### src/rtl/alu_result_buf.sv
// Two-entry in-order result buffer between the ALU and register writeback; flags are captured at push.
// Optional per-entry parity and the out_parity port are enabled by defining ALU_RES_PARITY_EN.
module alu_result_buf #(
    parameter int DATA_W = 32,
    parameter int DEST_W = 4
) (
    input  logic              clk,
    input  logic              rst_n,
    input  logic              flush,
    input  logic              in_valid,
    output logic              in_ready,
    input  logic [DATA_W-1:0] in_data,
    input  logic [DEST_W-1:0] in_dest,
    output logic              out_valid,
    input  logic              out_ready,
    output logic [DATA_W-1:0] out_data,
    output logic [DEST_W-1:0] out_dest,
    output logic              out_zero,
    output logic              out_neg,
    output logic              out_lbz,
`ifdef ALU_RES_PARITY_EN
    output logic              out_parity,
`endif
    output logic [1:0]        level,
    output logic [15:0]       ret_cnt
);

    logic [DATA_W-1:0] data_q [2];
    logic [DATA_W-1:0] data_d [2];
    logic [DEST_W-1:0] dest_q [2];
    logic [DEST_W-1:0] dest_d [2];
    logic [1:0]        zero_q, zero_d;
    logic [1:0]        neg_q, neg_d;
    logic [1:0]        lbz_q, lbz_d;
`ifdef ALU_RES_PARITY_EN
    logic [1:0]        parity_q, parity_d;
`endif

    logic        wr_ptr_q, wr_ptr_d;
    logic        rd_ptr_q, rd_ptr_d;
    logic [1:0]  level_q, level_d;
    logic [15:0] ret_cnt_q, ret_cnt_d;
    logic        in_ready_q, in_ready_d;
    logic        push, pop;

    assign out_valid = (level_q != 2'd0);
    assign in_ready  = in_ready_q;
    assign level     = level_q;
    assign ret_cnt   = ret_cnt_q;

    // in_ready is registered from the next level, so out_ready never reaches it combinationally
    always_comb begin
        push       = in_valid & in_ready_q & ~flush;
        pop        = out_valid & out_ready & ~flush;
        wr_ptr_d   = wr_ptr_q;
        rd_ptr_d   = rd_ptr_q;
        level_d    = level_q;
        ret_cnt_d  = ret_cnt_q;
        if (flush) begin
            wr_ptr_d = 1'b0;
            rd_ptr_d = 1'b0;
            level_d  = 2'd0;
        end else begin
            if (push) begin
                wr_ptr_d = ~wr_ptr_q;
            end
            if (pop) begin
                rd_ptr_d  = ~rd_ptr_q;
                ret_cnt_d = ret_cnt_q + 16'd1;
            end
            level_d = level_q + {1'b0, push} - {1'b0, pop};
        end
        in_ready_d = (level_d != 2'd2);
    end

    always_ff @(posedge clk) begin
        if (!rst_n) begin
            wr_ptr_q   <= 1'b0;
            rd_ptr_q   <= 1'b0;
            level_q    <= 2'd0;
            ret_cnt_q  <= 16'd0;
            in_ready_q <= 1'b0;
        end else begin
            wr_ptr_q   <= wr_ptr_d;
            rd_ptr_q   <= rd_ptr_d;
            level_q    <= level_d;
            ret_cnt_q  <= ret_cnt_d;
            in_ready_q <= in_ready_d;
        end
    end

    // Entry payload is never cleared; only level/pointers decide what is live
    always_comb begin
        for (int i = 0; i < 2; i++) begin
            data_d[i] = data_q[i];
            dest_d[i] = dest_q[i];
        end
        zero_d = zero_q;
        neg_d  = neg_q;
        lbz_d  = lbz_q;
`ifdef ALU_RES_PARITY_EN
        parity_d = parity_q;
`endif
        if (push) begin
            data_d[wr_ptr_q] = in_data;
            dest_d[wr_ptr_q] = in_dest;
            zero_d[wr_ptr_q] = (in_data == '0);
            neg_d[wr_ptr_q]  = in_data[DATA_W-1];
            lbz_d[wr_ptr_q]  = (in_data[7:0] == 8'd0);
`ifdef ALU_RES_PARITY_EN
            parity_d[wr_ptr_q] = ^in_data[7:0];
`endif
        end
    end

    always_ff @(posedge clk) begin
        for (int i = 0; i < 2; i++) begin
            data_q[i] <= data_d[i];
            dest_q[i] <= dest_d[i];
        end
        zero_q <= zero_d;
        neg_q  <= neg_d;
        lbz_q  <= lbz_d;
`ifdef ALU_RES_PARITY_EN
        parity_q <= parity_d;
`endif
    end

    always_comb begin
        out_data = '0;
        out_dest = '0;
        out_zero = 1'b0;
        out_neg  = 1'b0;
        out_lbz  = 1'b0;
`ifdef ALU_RES_PARITY_EN
        out_parity = 1'b0;
`endif
        if (out_valid) begin
            out_data = data_q[rd_ptr_q];
            out_dest = dest_q[rd_ptr_q];
            out_zero = zero_q[rd_ptr_q];
            out_neg  = neg_q[rd_ptr_q];
            out_lbz  = lbz_q[rd_ptr_q];
`ifdef ALU_RES_PARITY_EN
            out_parity = parity_q[rd_ptr_q];
`endif
        end
    end

endmodule

### config.mk
export PLATFORM = asap7
export DESIGN_NAME = alu_result_buf
export DESIGN_NICKNAME = d
export VERILOG_FILES = /design/src/rtl/alu_result_buf.sv
export SDC_FILE = /design/constraint.sdc
export NUM_CORES = 1
export LEC_CHECK = 0
export ABC_CLOCK_PERIOD_IN_PS = 630
export BUFFER_PORTS_ARGS = -buffer_cell BUFx2_ASAP7_75t_R
export CAP_MARGIN = 5
export CORE_AREA = 1.2 1.2 13.4 14.8
export CORNER = TC
export DETAILED_ROUTE_END_ITERATION = 8
export DIE_AREA = 0 0 14.6 16
export PLACE_DENSITY = 0.62
export RECOVER_POWER = 50
export SLEW_MARGIN = 20
export SYNTH_ARGS = -nofsm -noshare
export SYNTH_HDL_FRONTEND = slang
export SYNTH_SLANG_ARGS = --single-unit
### constraint.sdc
# times in ps, capacitances in fF
create_clock -name clk -period 630 [get_ports clk]
set_input_delay 94.5 -clock clk [delete_from_list [all_inputs] [get_ports clk]]
set_output_delay 94.5 -clock clk [all_outputs]
set_load 1 [all_outputs]
== Word level (Yosys, flattened, before mapping) ==
Memories as Yosys holds them, arrays and structs flattened. A register that Yosys moved wholly into a read port is not among the register bits.
Index checks and enable logic that the tools add are counted.

* Bitwise logic cells: 9
* $add $sub $neg: 3
* Reductions and logical operators: 7
* Magnitude comparators: 5
* Mux-type cells: 29
* Eq/ne operators: 1

{| class="wikitable"
|+ Operators with widths
! kind !! count
|-
| bitwise mux 64 bit || 1
|-
| two-way mux 32 bit || 2
|-
| two-way mux 64 bit || 1
|-
| demux 32 bit (select 1 bit) || 1
|-
| logical NOT 32 bit || 1
|-
| adder 16 x 1 -> 16 bit (second input constant) || 1
|-
| two-way mux 1 bit || 14
|-
| bitwise mux 8 bit || 1
|-
| logical NOT 8 bit || 1
|-
| two-way mux 4 bit || 2
|-
| two-way mux 8 bit || 1
|-
| bitwise mux 2 bit || 3
|-
| bitwise AND 1 bit || 4
|-
| demux 4 bit (select 1 bit) || 1
|-
| less-than comparator 1 x 2 -> 1 bit (second input constant) || 2
|-
| NOT 1 bit || 4
|-
| adder 2 x 1 -> 2 bit || 1
|-
| greater-or-equal comparator 2 bit (second input constant) || 1
|-
| logical AND 1 bit || 2
|-
| less-than comparator 2 x 1 -> 1 bit (second input constant) || 1
|-
| two-way mux 2 bit || 1
|-
| inequality test 2 bit (second input constant) || 1
|-
| NOT 1 -> 2 bit || 1
|-
| AND reduction 2 bit || 1
|-
| 5 further kinds || 5
|}

* Bits in registers: 27
* Memory bits (writable): 72
* Word-level logic and storage cells: 64
* Memories: 2
* Output and inout port bits: 59

{| class="wikitable"
|+ Memory list
! memory !! depth !! width !! read ports !! clocked after Yosys merged registers in !! write ports !! RTL line !! RTL
|-
| data_q || 2 || 32 || 3 || 1 || 2 || 28 || <nowiki>logic [DATA_W-1:0] data_q [2];</nowiki>
|-
| dest_q || 2 || 4 || 3 || 1 || 2 || 30 || <nowiki>logic [DEST_W-1:0] dest_q [2];</nowiki>
|}

== Longest topological paths before layout ==
Gate-level depths: netlist (run 1).

* Depth after elaboration: 7
* Mapped depth: 7
* Gate-level depth less buffers: 6

== Worst setup path before layout (run 1) ==
No wires, ideal clock.

* Path type: in2reg
* Start: input port in_valid
* End: memory data_q[1][10]
* Arrival: 275.0 ps
* Setup slack: 335.0 ps
* Stages: 7
* Cell sequence: INVx1 -> OR3x1 -> BUFx2 -> NOR2x1 -> BUFx2 -> AND2x2 -> AO21x1

{| class="wikitable"
|+ RTL lines
! item !! RTL line !! RTL
|-
| start: declaration || 10 || <nowiki>input logic in_valid,</nowiki>
|-
| end: declaration || 28 ||
|}

==> PnR_summary.wiki, run 1 <==
{| class="wikitable"
! Metric !! Value
|-
| Sequential Area || 28.6 µm²
|-
| Die extent in y || 16 µm
|-
| DRC Markers || 0
|-
| CP top delay family || flip-flops
|-
| Critical path endpoint category || primary output
|-
| Finish-stage setup viols || 0
|-
| Overall routed net length || 1300 µm
|-
| Floorplan row count || 49
|-
| Final-layout fill cell count || 855
|-
| Core area || 161 µm²
|-
| Start-to-end type of the worst setup path || reg2out
|-
| DP Cell Count || 672
|-
| Die outline area || 234 µm²
|-
| Max-capacitance violation count || 0
|-
| Sum of buffers and inverters on the critical path || 2
|-
| Worst Path Max Fanout || 46
|-
| Pin count of the biggest net entering global routing || 76
|-
| Yosys top cell by area || DFFHQNx1
|-
| Leakage || 69.3 nW
|-
| Instance count of the mapped netlist || 506
|-
| Transition time at the pin with the least slew margin || 174 ps
|-
| Post-synthesis to final-layout area growth || 15.8%
|-
| Total grt overflow || 0
|-
| Post-cts repair resize count || 0
|-
| Portion of the post-synthesis area used by sequential elements || 44.8%
|-
| Class of the most critical hold timing path || in2reg
|-
| Commonest cells after routing, fill and taps aside || BUFx2 (108), DFFHQNx1 (97), AO21x1 (76)
|-
| CTS Root Cell || BUFx4
|-
| Starting DRC count in detailed routing || 114
|-
| Netlist cell types || 21
|-
| Number of buffers inserted by post-CTS setup repair || 0
|-
| Relative contribution of sequential cells to total power || 58.7%
|-
| Cell types occupying the most area after synthesis || DFFHQNx1 (45%), AO21x1 (10%), OA211x2 (7.3%)
|-
| Number of global-route vias before repair || 4335
|-
| Routing usage on M2 || 15.6%
|-
| Synthesis Warnings || 1
|-
| Maximum vdd drop || 0.00137 V
|-
| Comb power frac || 15.1%
|-
| Multi-input combinational cell area || 30.0 µm²
|-
| Routability congestion estimate || 0.556
|-
| Final cycle utilization of the critical path || 72.6%
|-
| Most Crowded Layer GR || M2
|-
| Cell Pwr Density || 5370 nW/µm²
|-
| Seq cells post-synth || 98
|-
| CTS sink cnt || 98
|-
| Hold-fix buffers at CTS || 0
|-
| Setup repair after global routing missed its margin || no
|-
| Cts bufs inserted || 9
|-
| H-tree lvl count || 3
|-
| Clock period minus worst slack || 457 ps
|-
| Routed wire per std cell || 1.88 µm
|-
| Post-DRT Antenna Nets || 0
|-
| HPWL after DPL || 897 µm
|-
| Critical-path top delay cell || DFFHQNx2
|-
| Maximum number of buffers from clock root to sink || 2
|-
| Highest Clock Rate || 2190 MHz
|-
| Critical path launch point type || register
|-
| Syn Nets || 547
|-
| Clock tree skew after final layout || 4.08 ps
|-
| Top-Level Pins || 100
|-
| Mean number of vias per cell || 6.56
|-
| Cell-by-cell listing of the critical path || BUFx3 > NAND2x1 > OA211x2 > BUFx2
|-
| Fraction of M3 tracks used by global routing || 13.1%
|-
| Setup TNS || 0 ps
|-
| Slew Viols, Final || 0
|-
| Netlist area before placement || 63.7 µm²
|-
| Average size of a mapped cell || 0.126 µm²
|-
| Critical path arrival || 363 ps
|-
| M4 usage || 1.99%
|-
| Post-layout instance count excluding filler cells || 694
|-
| Max incr delay on CP || 113 ps
|-
| Reported net switching power || 0.0982 mW
|-
| Internal Pwr Total || 0.298 mW
|-
| Result of the run || completed
|-
| Final layout net count || 632
|-
| Starting utilization of the core area || 39.6%
|-
| Port Buffer Count || 99
|-
| TritonCTS clock tree || done
|-
| Clock Pin Slew Worst Setup and Hold Paths || 28 ps
|-
| Share of total power in the clock network || 26.2%
|-
| Data required, critical path || 536 ps
|-
| Switching share of total power || 24.8%
|-
| Slew HR || 45.7%
|-
| Final Hold Viols || 0
|-
| Proportion of netlist area held by the largest area contributor || 44.8%
|-
| Clock latency on the worst-skew pair || 64 ps
|-
| Wire length of the first global-routing pass || 2090 µm
|-
| Number of iterations in the first detailed-routing pass || 3
|-
| Inserted Diodes || 0
|-
| Most common cell after layout, fill and taps aside || BUFx2
|-
| Total global-route track usage || 6.85%
|-
| Number of vias in the routed layout || 4551
|-
| Share of final-layout standard cells stronger than drive strength 1 || 37.1%
|-
| Horizontal die dimension || 14.6 µm
|}
==> sequential cells by signal (all words and copies together) (netlist names), named ones only <==
name and flops:
neg_q 2, level 2, rd_ptr_q 1, wr_ptr_q 1, data_q 62, in_ready 1, dest_q 8, lbz_q 2
ret_cnt 16, zero_q 2
==> path summary, 6_finish.rpt <==
kind                        end         from  slack (ps)  depth (start not counted)
setup / recovery   out_data[31]     register         173                          4
hold / removal    data_q[0][23]  in_data[23]          50                          2
setup reg to reg  data_q[0][24]     in_ready         263                          6
hold reg to reg       zero_q[0]    zero_q[0]          53                          1
==> layout make-up <==
class | instances | share of cell area [%]
inverter | 62 | 3.68
sequential | 98 | 38.8
clock buffer | 15 | 2.19
timing repair buffer | 107 | 10.8
clock inverter | 1 | 0.0988
multi-input combinational | 313 | 40.6
tap | 98 | 3.87
==> synthesized netlist by cell type <==
cell type and count:
DFFHQNx1 98, AO21x1 76, INVx1 62, NAND2x1 47
AND2x2 44, NOR2x1 41, OA211x2 40, BUFx2 32
OR4x1 14, AND3x1 11, OAI21x1 8, XNOR2x2 8
OR3x1 7, OR5x1 7, OR2x2 4, AND4x1 2
AND3x2 1, AND5x1 1, AOI21x1 1, BUFx6f 1
XNOR2x1 1
==> kinds of logic after synthesis <==
kind of cell | after synthesis | synth area share (%)
compound gates | 125 | 19.4
flops | 98 | 44.8
xor+xnor | 9 | 2.29
simple gates | 179 | 25.3
buf+inv | 95 | 8.14
==> power groups by stage <==
stage	clock, mW	sequential (mW)	combinational [mW]
after floorplan	0	0.239	0.0481
after global placement	0	0.240	0.0583
after detailed placement	0	0.240	0.0595
after CTS	0.106	0.233	0.0600
after global routing	0.112	0.234	0.0639
final	0.104	0.232	0.0600
==> per-layer routing <==
layer	wire, µm	up-vias
M7	0	-
M5	56	0
M6	0	0
M1	-	1834
M2	541	2424
M3	602	232
M4	102	61
==> metrics by stage <==
| stage | util [%] | hold slack [ps] | cell area, µm² | power [mW] | setup WS [ps] |
|---|---|---|---|---|---|
| 3_3_place_gp | 44.5 | 52.7 | 71.5 | 0.298 | 231 |
| 5_1_grt | 45.9 | 43.9 | 73.8 | 0.409 | 157 |
| 6_report | 45.9 | 50.1 | 73.8 | 0.396 | 173 |
| 4_1_cts | 45.5 | 47.4 | 73.2 | 0.398 | 153 |
| 3_5_place_dp | 44.5 | 53.1 | 71.5 | 0.300 | 225 |
| 2_1_floorplan | - | 50.9 | 63.7 | 0.287 | 335 |
No activity file was read; power rests on OpenSTA's default activity.
==> run 2, diff against run 1 <==
- ABC_AREA: not set -> 1
- ABC_CLOCK_PERIOD_IN_PS: 630 -> 451
- CORE_AREA: 1.2 1.2 13.4 14.8 -> 1.2 1.2 13.6 15
- DIE_AREA: 0 0 14.6 16 -> 0 0 14.8 16.2
- PLACE_DENSITY: 0.62 -> 0.61
- clock period: 630 -> 451 ps (I/O delays scaled with it)
==> run 2 against run 1 <==
The flow now finishes with violations (slew limit). Register-to-register slack worse by 190 ps. Sequential power is 52% higher. Combinational power is 85% higher. Sequential cell count stayed put. Routed wire length is 5.4% lower. Setup slack worse by 100 ps. Hold slack worse by 27 ps. Synthesized cell count is 3.2% higher. Critical path depth is 2 higher. Clock skew is 0.19 ps lower. Via count is 3.3% lower.
==> PnR_summary.wiki, run 2 <==
{| class="wikitable"
! Metric !! Value
|-
| Cell Pwr Density || 7780 nW/µm² (+45%)
|-
| Post-cts repair resize count || 0 (unchanged)
|-
| Final Hold Viols || 0 (unchanged)
|-
| Syn Nets || 563 (+2.9%)
|-
| Finish-stage setup viols || 0 (unchanged)
|-
| Number of iterations in the first detailed-routing pass || 4 (+1)
|-
| Final layout net count || 648 (+2.5%)
|-
| Setup repair after global routing missed its margin || no
|-
| Mean number of vias per cell || 6.21 (-5.3%)
|-
| Cell-by-cell listing of the critical path || INVx1 > NAND3x1 > INVx1 > AND2x2 > NOR2x1 > AO21x1
|-
| Wire length of the first global-routing pass || 1970 µm (-5.8%)
|-
| Max FFs per register || 62 (unchanged)
|-
| Commonest cells after routing, fill and taps aside || BUFx2 (103), NOR2x1 (99), DFFHQNx1 (97)
|-
| Netlist cell types || 28 (+33%)
|-
| Share of total power in the clock network || 20.4% (-5.8 points)
|-
| Critical path arrival || 442 ps (+79 ps)
|-
| Portion of the post-synthesis area used by sequential elements || 43.6% (-1.3 points)
|-
| Routability congestion estimate || 0.560 (+0.79%)
|-
| Result of the run || finished, violations left
|-
| DRC Markers || 0 (unchanged)
|-
| Setup TNS || 0 ps (unchanged)
|-
| Total grt overflow || 0 (unchanged)
|-
| Clock tree skew after final layout || 3.88 ps (-0.195 ps)
|-
| Number of buffers inserted by post-CTS setup repair || 0 (unchanged)
|-
| Post-layout instance count excluding filler cells || 708 (+2.0%)
|-
| Seq cells post-synth || 98 (unchanged)
|-
| Max incr delay on CP || 152 ps (+39 ps)
|-
| Post-Place Worst Slack || 131 ps (-94.0 ps)
|-
| Highest Clock Rate || 2620 MHz
|-
| Transition time at the pin with the least slew margin || 365 ps (+191 ps)
|-
| Violated checks || slew limit
|-
| Most frequent cells after synthesis || NOR2x1 (99), DFFHQNx1 (98), AO21x1 (80), INVx1 (64), NAND2x1 (51)
|-
| Final cycle utilization of the critical path || 84.5%
|-
| Top-Level Pins || 100 (unchanged)
|-
| Slew Viols, Final || 77 (+77)
|-
| Total global-route track usage || 6.38% (-0.47 points)
|-
| HPWL after DPL || 872 µm (-2.8%)
|-
| Inserted Diodes || 0 (unchanged)
|-
| Most frequently used cell type in the post-synthesis netlist || NOR2x1
|-
| Core area || 166 µm² (+3.4%)
|-
| Average size of a mapped cell || 0.126 µm² (-0.20%)
|-
| Start-to-end type of the worst setup path || reg2reg
|-
| Reported net switching power || 0.153 mW (+55%)
|-
| Final WS setup || 69.8 ps (-103 ps)
|-
| Sum of buffers and inverters on the critical path || 2 (unchanged)
|-
| Relative contribution of sequential cells to total power || 60.6% (+1.9 points)
|-
| Slew HR || -14.0% (-60 points)
|-
| Clock period minus worst slack || 381 ps
|-
| Share of final-layout standard cells stronger than drive strength 1 || 29.8% (-7.3 points)
|-
| Async set or reset register ratio after synthesis || 0% (unchanged)
|-
| Critical path launch point type || register
|-
| Proportion of netlist area held by the largest area contributor || 43.6% (-1.3 points)
|-
| Internal Pwr Total || 0.428 mW (+43%)
|-
| TritonCTS clock tree || done
|-
| Critical-path top delay cell || AND2x2
|-
| Final non-filler cell area || 74.6 µm² (+1.1%)
|-
| Max-capacitance violation count || 0 (unchanged)
|-
| Die outline area || 240 µm² (+2.6%)
|-
| Number of global-route vias before repair || 4273 (-1.4%)
|-
| Die extent in y || 16.2 µm (+1.2%)
|-
| DP Cell Count || 696 (+3.6%)
|-
| Clock Pin Slew Worst Setup and Hold Paths || 26 ps (about the same)
|-
| Primary flip-flop cell chosen by synthesis mapping || DFFHQNx1
|-
| Most common cell after layout, fill and taps aside || BUFx2
|-
| Starting utilization of the core area || 39.5% (-0.17 points)
|-
| Register with the most flip-flops || data_q
|-
| Min Hold Slack || 22.7 ps (-27.4 ps)
|-
| Yosys top cell by area || DFFHQNx1
|-
| Maximum vdd drop || 0.00173 V (+27%)
|-
| CTS Root Cell || BUFx4
|-
| Overall routed net length || 1230 µm (-5.4%)
|-
| Instance count of the mapped netlist || 522 (+3.2%)
|-
| Starting DRC count in detailed routing || 65 (-43%)
|-
| Hold-fix buffers at CTS || 0 (unchanged)
|-
| Number of vias in the routed layout || 4399 (-3.3%)
|-
| Pin count of the biggest net entering global routing || 78 (+2.6%)
|-
| Final-layout fill cell count || 879 (+2.8%)
|-
| CP top delay family || simple AND/OR/NAND/NOR gates
|-
| Horizontal die dimension || 14.8 µm (+1.4%)
|-
| CTS sink cnt || 98 (unchanged)
|-
| Clock latency on the worst-skew pair || 65 ps (about the same)
|-
| Cell repeated most along the worst path || INVx1
|-
| Critical path endpoint category || register
|-
| Maximum number of buffers from clock root to sink || 2 (unchanged)
|-
| H-tree lvl count || 3 (unchanged)
|-
| Switching share of total power || 26.3% (+1.5 points)
|-
| Cts bufs inserted || 9 (unchanged)
|-
| Post-DRT Antenna Nets || 0 (unchanged)
|-
| Comb power frac || 19.1% (+4.0 points)
|-
| Multi-input combinational cell area || 31.3 µm² (+4.5%)
|-
| Class of the most critical hold timing path || in2reg
|-
| Floorplan row count || 50 (+2.0%)
|-
| Synthesis Warnings || 1 (unchanged)
|-
| Cell types occupying the most area after synthesis || DFFHQNx1 (44%), NOR2x1 (13%), AO21x1 (11%)
|-
| Post-place instance area || 73.7 µm² (+3.1%)
|-
| Sequential Area || 28.6 µm² (unchanged)
|-
| Netlist area before placement || 65.6 µm² (+3.0%)
|-
| Routed wire per std cell || 1.74 µm (-7.2%)
|-
| Leakage || 62.9 nW (-9.2%)
|-
| Setup slack on the worst flop-to-flop path || 70 ps (-193 ps)
|-
| Worst Path Max Fanout || 77 (+67%)
|-
| Data required, critical path || 512 ps (-24 ps)
|-
| Port Buffer Count || 99 (unchanged)
|-
| Post-synthesis to final-layout area growth || 13.6%
|}
[run 2: logic make-up after synthesis]
logic type | synth area share [%]
flip-flops | 43.6
AO/OA/AOI/OAI | 21.5
AND/OR/NAND/NOR | 26.4
buffers and inverters | 8.33
XOR/XNOR | 0.244
[run 2: through the flow]
stage / total power, mW / util [%]
floorplan: 0.455 / -
global placement: 0.471 / 44.4
detailed placement: 0.473 / 44.4
CTS: 0.586 / 45.0
global route: 0.602 / 44.9
finish: 0.580 / 44.9
[run 2: routing by layer]
metal	track usage [%]	wire [µm]
M2	14.1	502
M3	12.0	563
M4	2.25	102
M5	3.05	64
M6	0	0
M7	0	0
[run 2: layout make-up]
class | count | share of cell area [%]
Timing Repair Buffer | 103 | 10.1
Inverter | 69 | 4.11
Clock inverter | 1 | 0.0978
Clock buffer | 11 | 1.43
Multi-Input combinational cell | 326 | 42.0
Tap cell | 100 | 3.91
Sequential cell | 98 | 38.3
[run 2: power groups by stage]
stage | combinational [mW] | clock, mW | sequential [mW]
after floorplan | 0.0941 | 0 | 0.360
after global placement | 0.109 | 0 | 0.362
after detailed placement | 0.110 | 0 | 0.363
after CTS | 0.111 | 0.122 | 0.352
after global routing | 0.118 | 0.130 | 0.354
final | 0.111 | 0.118 | 0.352
[run 2: worst paths after layout]
path,from,endpoint,depth (start not counted)
worst min register to register,ret_cnt[11],ret_cnt[11],1
worst max register to register,in_ready,data_q[0][25],6
worst max-delay path,in_ready,data_q[0][25],6
worst min-delay path,in_dest[2],dest_q[1][2],2
[run 2: worst register-to-register path: stages, from the launching register on]
cell and delay (ps):
DFFHQNx1 51, INVx1 18, NAND3x1 24, INVx1 27, AND2x2 153, NOR2x1 76, AO21x1 30
==> run 3, diff against run 2 <==
- ABC_CLOCK_PERIOD_IN_PS: 451 -> 380
- clock period: 451 -> 380 ps (I/O delays scaled with it)
==> run 3 against run 2 <==
The flow now finishes without violations. Design area is 3.5% higher. Via count is 1.3% higher. Count of clock-buffer cells in the layout is 4 higher. Routed wire length is 2.4% higher. Non-clock buffer count is 3 higher. Sequential share of layout area is 1.3 points lower. Critical endpoint is now out_data[26].
==> PnR_summary.wiki, run 3 (synthesis gave the netlist of run 2 again) <==
{| class="wikitable"
! Metric !! Value
|-
| Leakage || 67.4 nW (+7.2%)
|-
| Finish-stage setup viols || 0 (unchanged)
|-
| Port Buffer Count || 99 (unchanged)
|-
| Final cycle utilization of the critical path || 93.5%
|-
| Share of total power in the clock network || 33.4% (+13 points)
|-
| Transition time at the pin with the least slew margin || 225 ps (-140 ps)
|-
| Post-synthesis to final-layout area growth || 17.6%
|-
| Max-capacitance violation count || 0 (unchanged)
|-
| Post-place instance area || 74.2 µm² (+0.67%)
|-
| Starting DRC count in detailed routing || 86 (+32%)
|-
| Post-DRT Antenna Nets || 0 (unchanged)
|-
| Overall routed net length || 1260 µm (+2.4%)
|-
| Number of vias in the routed layout || 4456 (+1.3%)
|-
| Wire length of the first global-routing pass || 2050 µm (+4.1%)
|-
| Worst Path Max Fanout || 30 (-61%)
|-
| Inserted Diodes || 0 (unchanged)
|-
| Final layout net count || 651 (+0.46%)
|-
| Critical path endpoint category || primary output
|-
| Final non-filler cell area || 77.1 µm² (+3.5%)
|-
| Slew Viols, Final || 0 (-100%)
|-
| Routed wire per std cell || 1.77 µm (+1.4%)
|-
| Maximum vdd drop || 0.00269 V (+55%)
|-
| Number of iterations in the first detailed-routing pass || 4 (unchanged)
|-
| Critical path launch point type || register
|-
| Total global-route track usage || 6.64% (+0.26 points)
|-
| Setup TNS || 0 ps (unchanged)
|-
| Highest Clock Rate || 2810 MHz
|-
| Clock tree skew after final layout || 4.05 ps (+0.172 ps)
|-
| Hold-fix buffers at CTS || 0 (unchanged)
|-
| Critical path arrival || 298 ps (-144 ps)
|-
| Setup repair after global routing missed its margin || no
|-
| Routed length on M4 || 112 µm (+9.8%)
|-
| Die outline area || 240 µm² (unchanged)
|-
| Class of the most critical hold timing path || in2reg
|-
| Core area || 166 µm² (unchanged)
|-
| Relative contribution of sequential cells to total power || 50.6% (-10 points)
|-
| CTS Root Cell || BUFx4
|-
| Max FFs per register || 62 (unchanged)
|-
| Comb power frac || 16.0% (-3.1 points)
|-
| Top-Level Pins || 100 (unchanged)
|-
| DRC Markers || 0 (unchanged)
|-
| HPWL after DPL || 925 µm (+6.2%)
|-
| TritonCTS clock tree || done
|-
| Result of the run || completed
|-
| Startpoint of the worst hold path || in_dest[2]
|-
| Starting utilization of the core area || 39.5% (unchanged)
|-
| Cell Pwr Density || 10700 nW/µm² (+38%)
|-
| Start-to-end type of the worst setup path || reg2out
|-
| Detailed-routing wirelength on M2 || 506 µm (+0.80%)
|-
| Commonest cells after routing, fill and taps aside || BUFx2 (101), NOR2x1 (99), DFFHQNx1 (97)
|-
| Post-cts repair resize count || 0 (unchanged)
|-
| Util after Layout || 46.4% (+1.6 points)
|-
| CTS sink cnt || 98 (unchanged)
|-
| Final Hold Viols || 0 (unchanged)
|-
| Mean number of vias per cell || 6.23 (+0.30%)
|-
| Maximum number of buffers from clock root to sink || 2 (unchanged)
|-
| Pin count of the biggest net entering global routing || 49 (-37%)
|-
| Clock Pin Slew Worst Setup and Hold Paths || 29 ps (+2 ps)
|-
| Horizontal die dimension || 14.8 µm (unchanged)
|-
| Data required, critical path || 323 ps (-189 ps)
|-
| Cts bufs inserted || 9 (unchanged)
|-
| WL M3 || 574 µm (+2.0%)
|-
| Die extent in y || 16.2 µm (unchanged)
|-
| Reported net switching power || 0.198 mW (+29%)
|-
| Number of global-route vias before repair || 4439 (+3.9%)
|-
| Beginning of the worst register-to-register path || in_ready
|-
| Number of buffers inserted by post-CTS setup repair || 0 (unchanged)
|-
| Post-layout instance count excluding filler cells || 715 (+0.99%)
|-
| Most common cell after layout, fill and taps aside || BUFx2
|-
| Register with the most flip-flops || data_q
|-
| Routability congestion estimate || 0.557 (-0.55%)
|-
| Total grt overflow || 0 (unchanged)
|-
| Overall Power || 0.826 mW (+42%)
|-
| Slew HR || 29.8% (+44 points)
|-
| DP Cell Count || 699 (+0.43%)
|-
| Clock latency on the worst-skew pair || 66 ps (+2 ps)
|-
| H-tree lvl count || 3 (unchanged)
|-
| Clock period minus worst slack || 355 ps
|-
| Share of final-layout standard cells stronger than drive strength 1 || 30.7% (+0.96 points)
|-
| Internal Pwr Total || 0.628 mW (+47%)
|-
| Switching share of total power || 23.9% (-2.4 points)
|-
| Floorplan row count || 50 (unchanged)
|}
run 3: cell types whose count changed in the layout (fill, tap and decap cells not counted):
cell / delta
BUFx10: +2
BUFx2: -2
NAND3x1: -1
BUFx6f: +3
BUFx24: +4
NAND3x2: +1
run 3: routing by layer:
| metal | global-route usage [%] | vias up | part of all wire (%) |
|---|---|---|---|
| M1 | - | 1857 | - |
| M2 | 14.5 | 2316 | 40 |
| M3 | 12.5 | 214 | 45 |
| M4 | 2.84 | 67 | 8.9 |
| M5 | 2.86 | 2 | 5.5 |
| M6 | 0 | 0 | 0 |
| M7 | 0 | - | 0 |
run 3: per-stage QoR:
stage / hold slack [ps] / setup slack, ps
after floorplan: 61.8 / 138
after global placement: 63.8 / 86.4
after detailed placement: 63.6 / 79.1
after CTS: 7.31 / 21.6
after global routing: 3.46 / 6.25
final: 9.01 / 24.6
run 3: path summary, 6_finish.rpt:
| path | slack [ps] | end | cells past startpoint |
|---|---|---|---|
| min | 9 | dest_q[0][2] | 2 |
| max reg2reg | 38 | data_q[0][18] | 7 |
| max | 25 | out_data[26] | 4 |
| min reg2reg | 63 | ret_cnt[2] | 1 |
run 3: area by class of cell:
type                            instances  area, µm²
Fill cell                             865       89.1
Multi-Input combinational cell        326       31.4
Sequential cell                        98       28.6
Timing Repair Buffer                  106       7.98
Clock buffer                           15       3.08
Inverter                               69       3.06
Tap cell                              100       2.92
Clock inverter                          1     0.0729
run 3: worst max-delay path, stage by stage (launching register included):
cell,delay [ps]
DFFHQNx2,103
BUFx6f,48
NAND2x1,13
OA211x2,38
BUFx2,21
run 3: power by group through the flow:
stage | clock [mW] | combinational, mW | sequential (mW)
2_1_floorplan | 0 | 0.112 | 0.428
3_3_place_gp | 0 | 0.130 | 0.431
3_5_place_dp | 0 | 0.132 | 0.431
4_1_cts | 0.280 | 0.133 | 0.418
5_1_grt | 0.290 | 0.141 | 0.421
6_report | 0.276 | 0.132 | 0.418
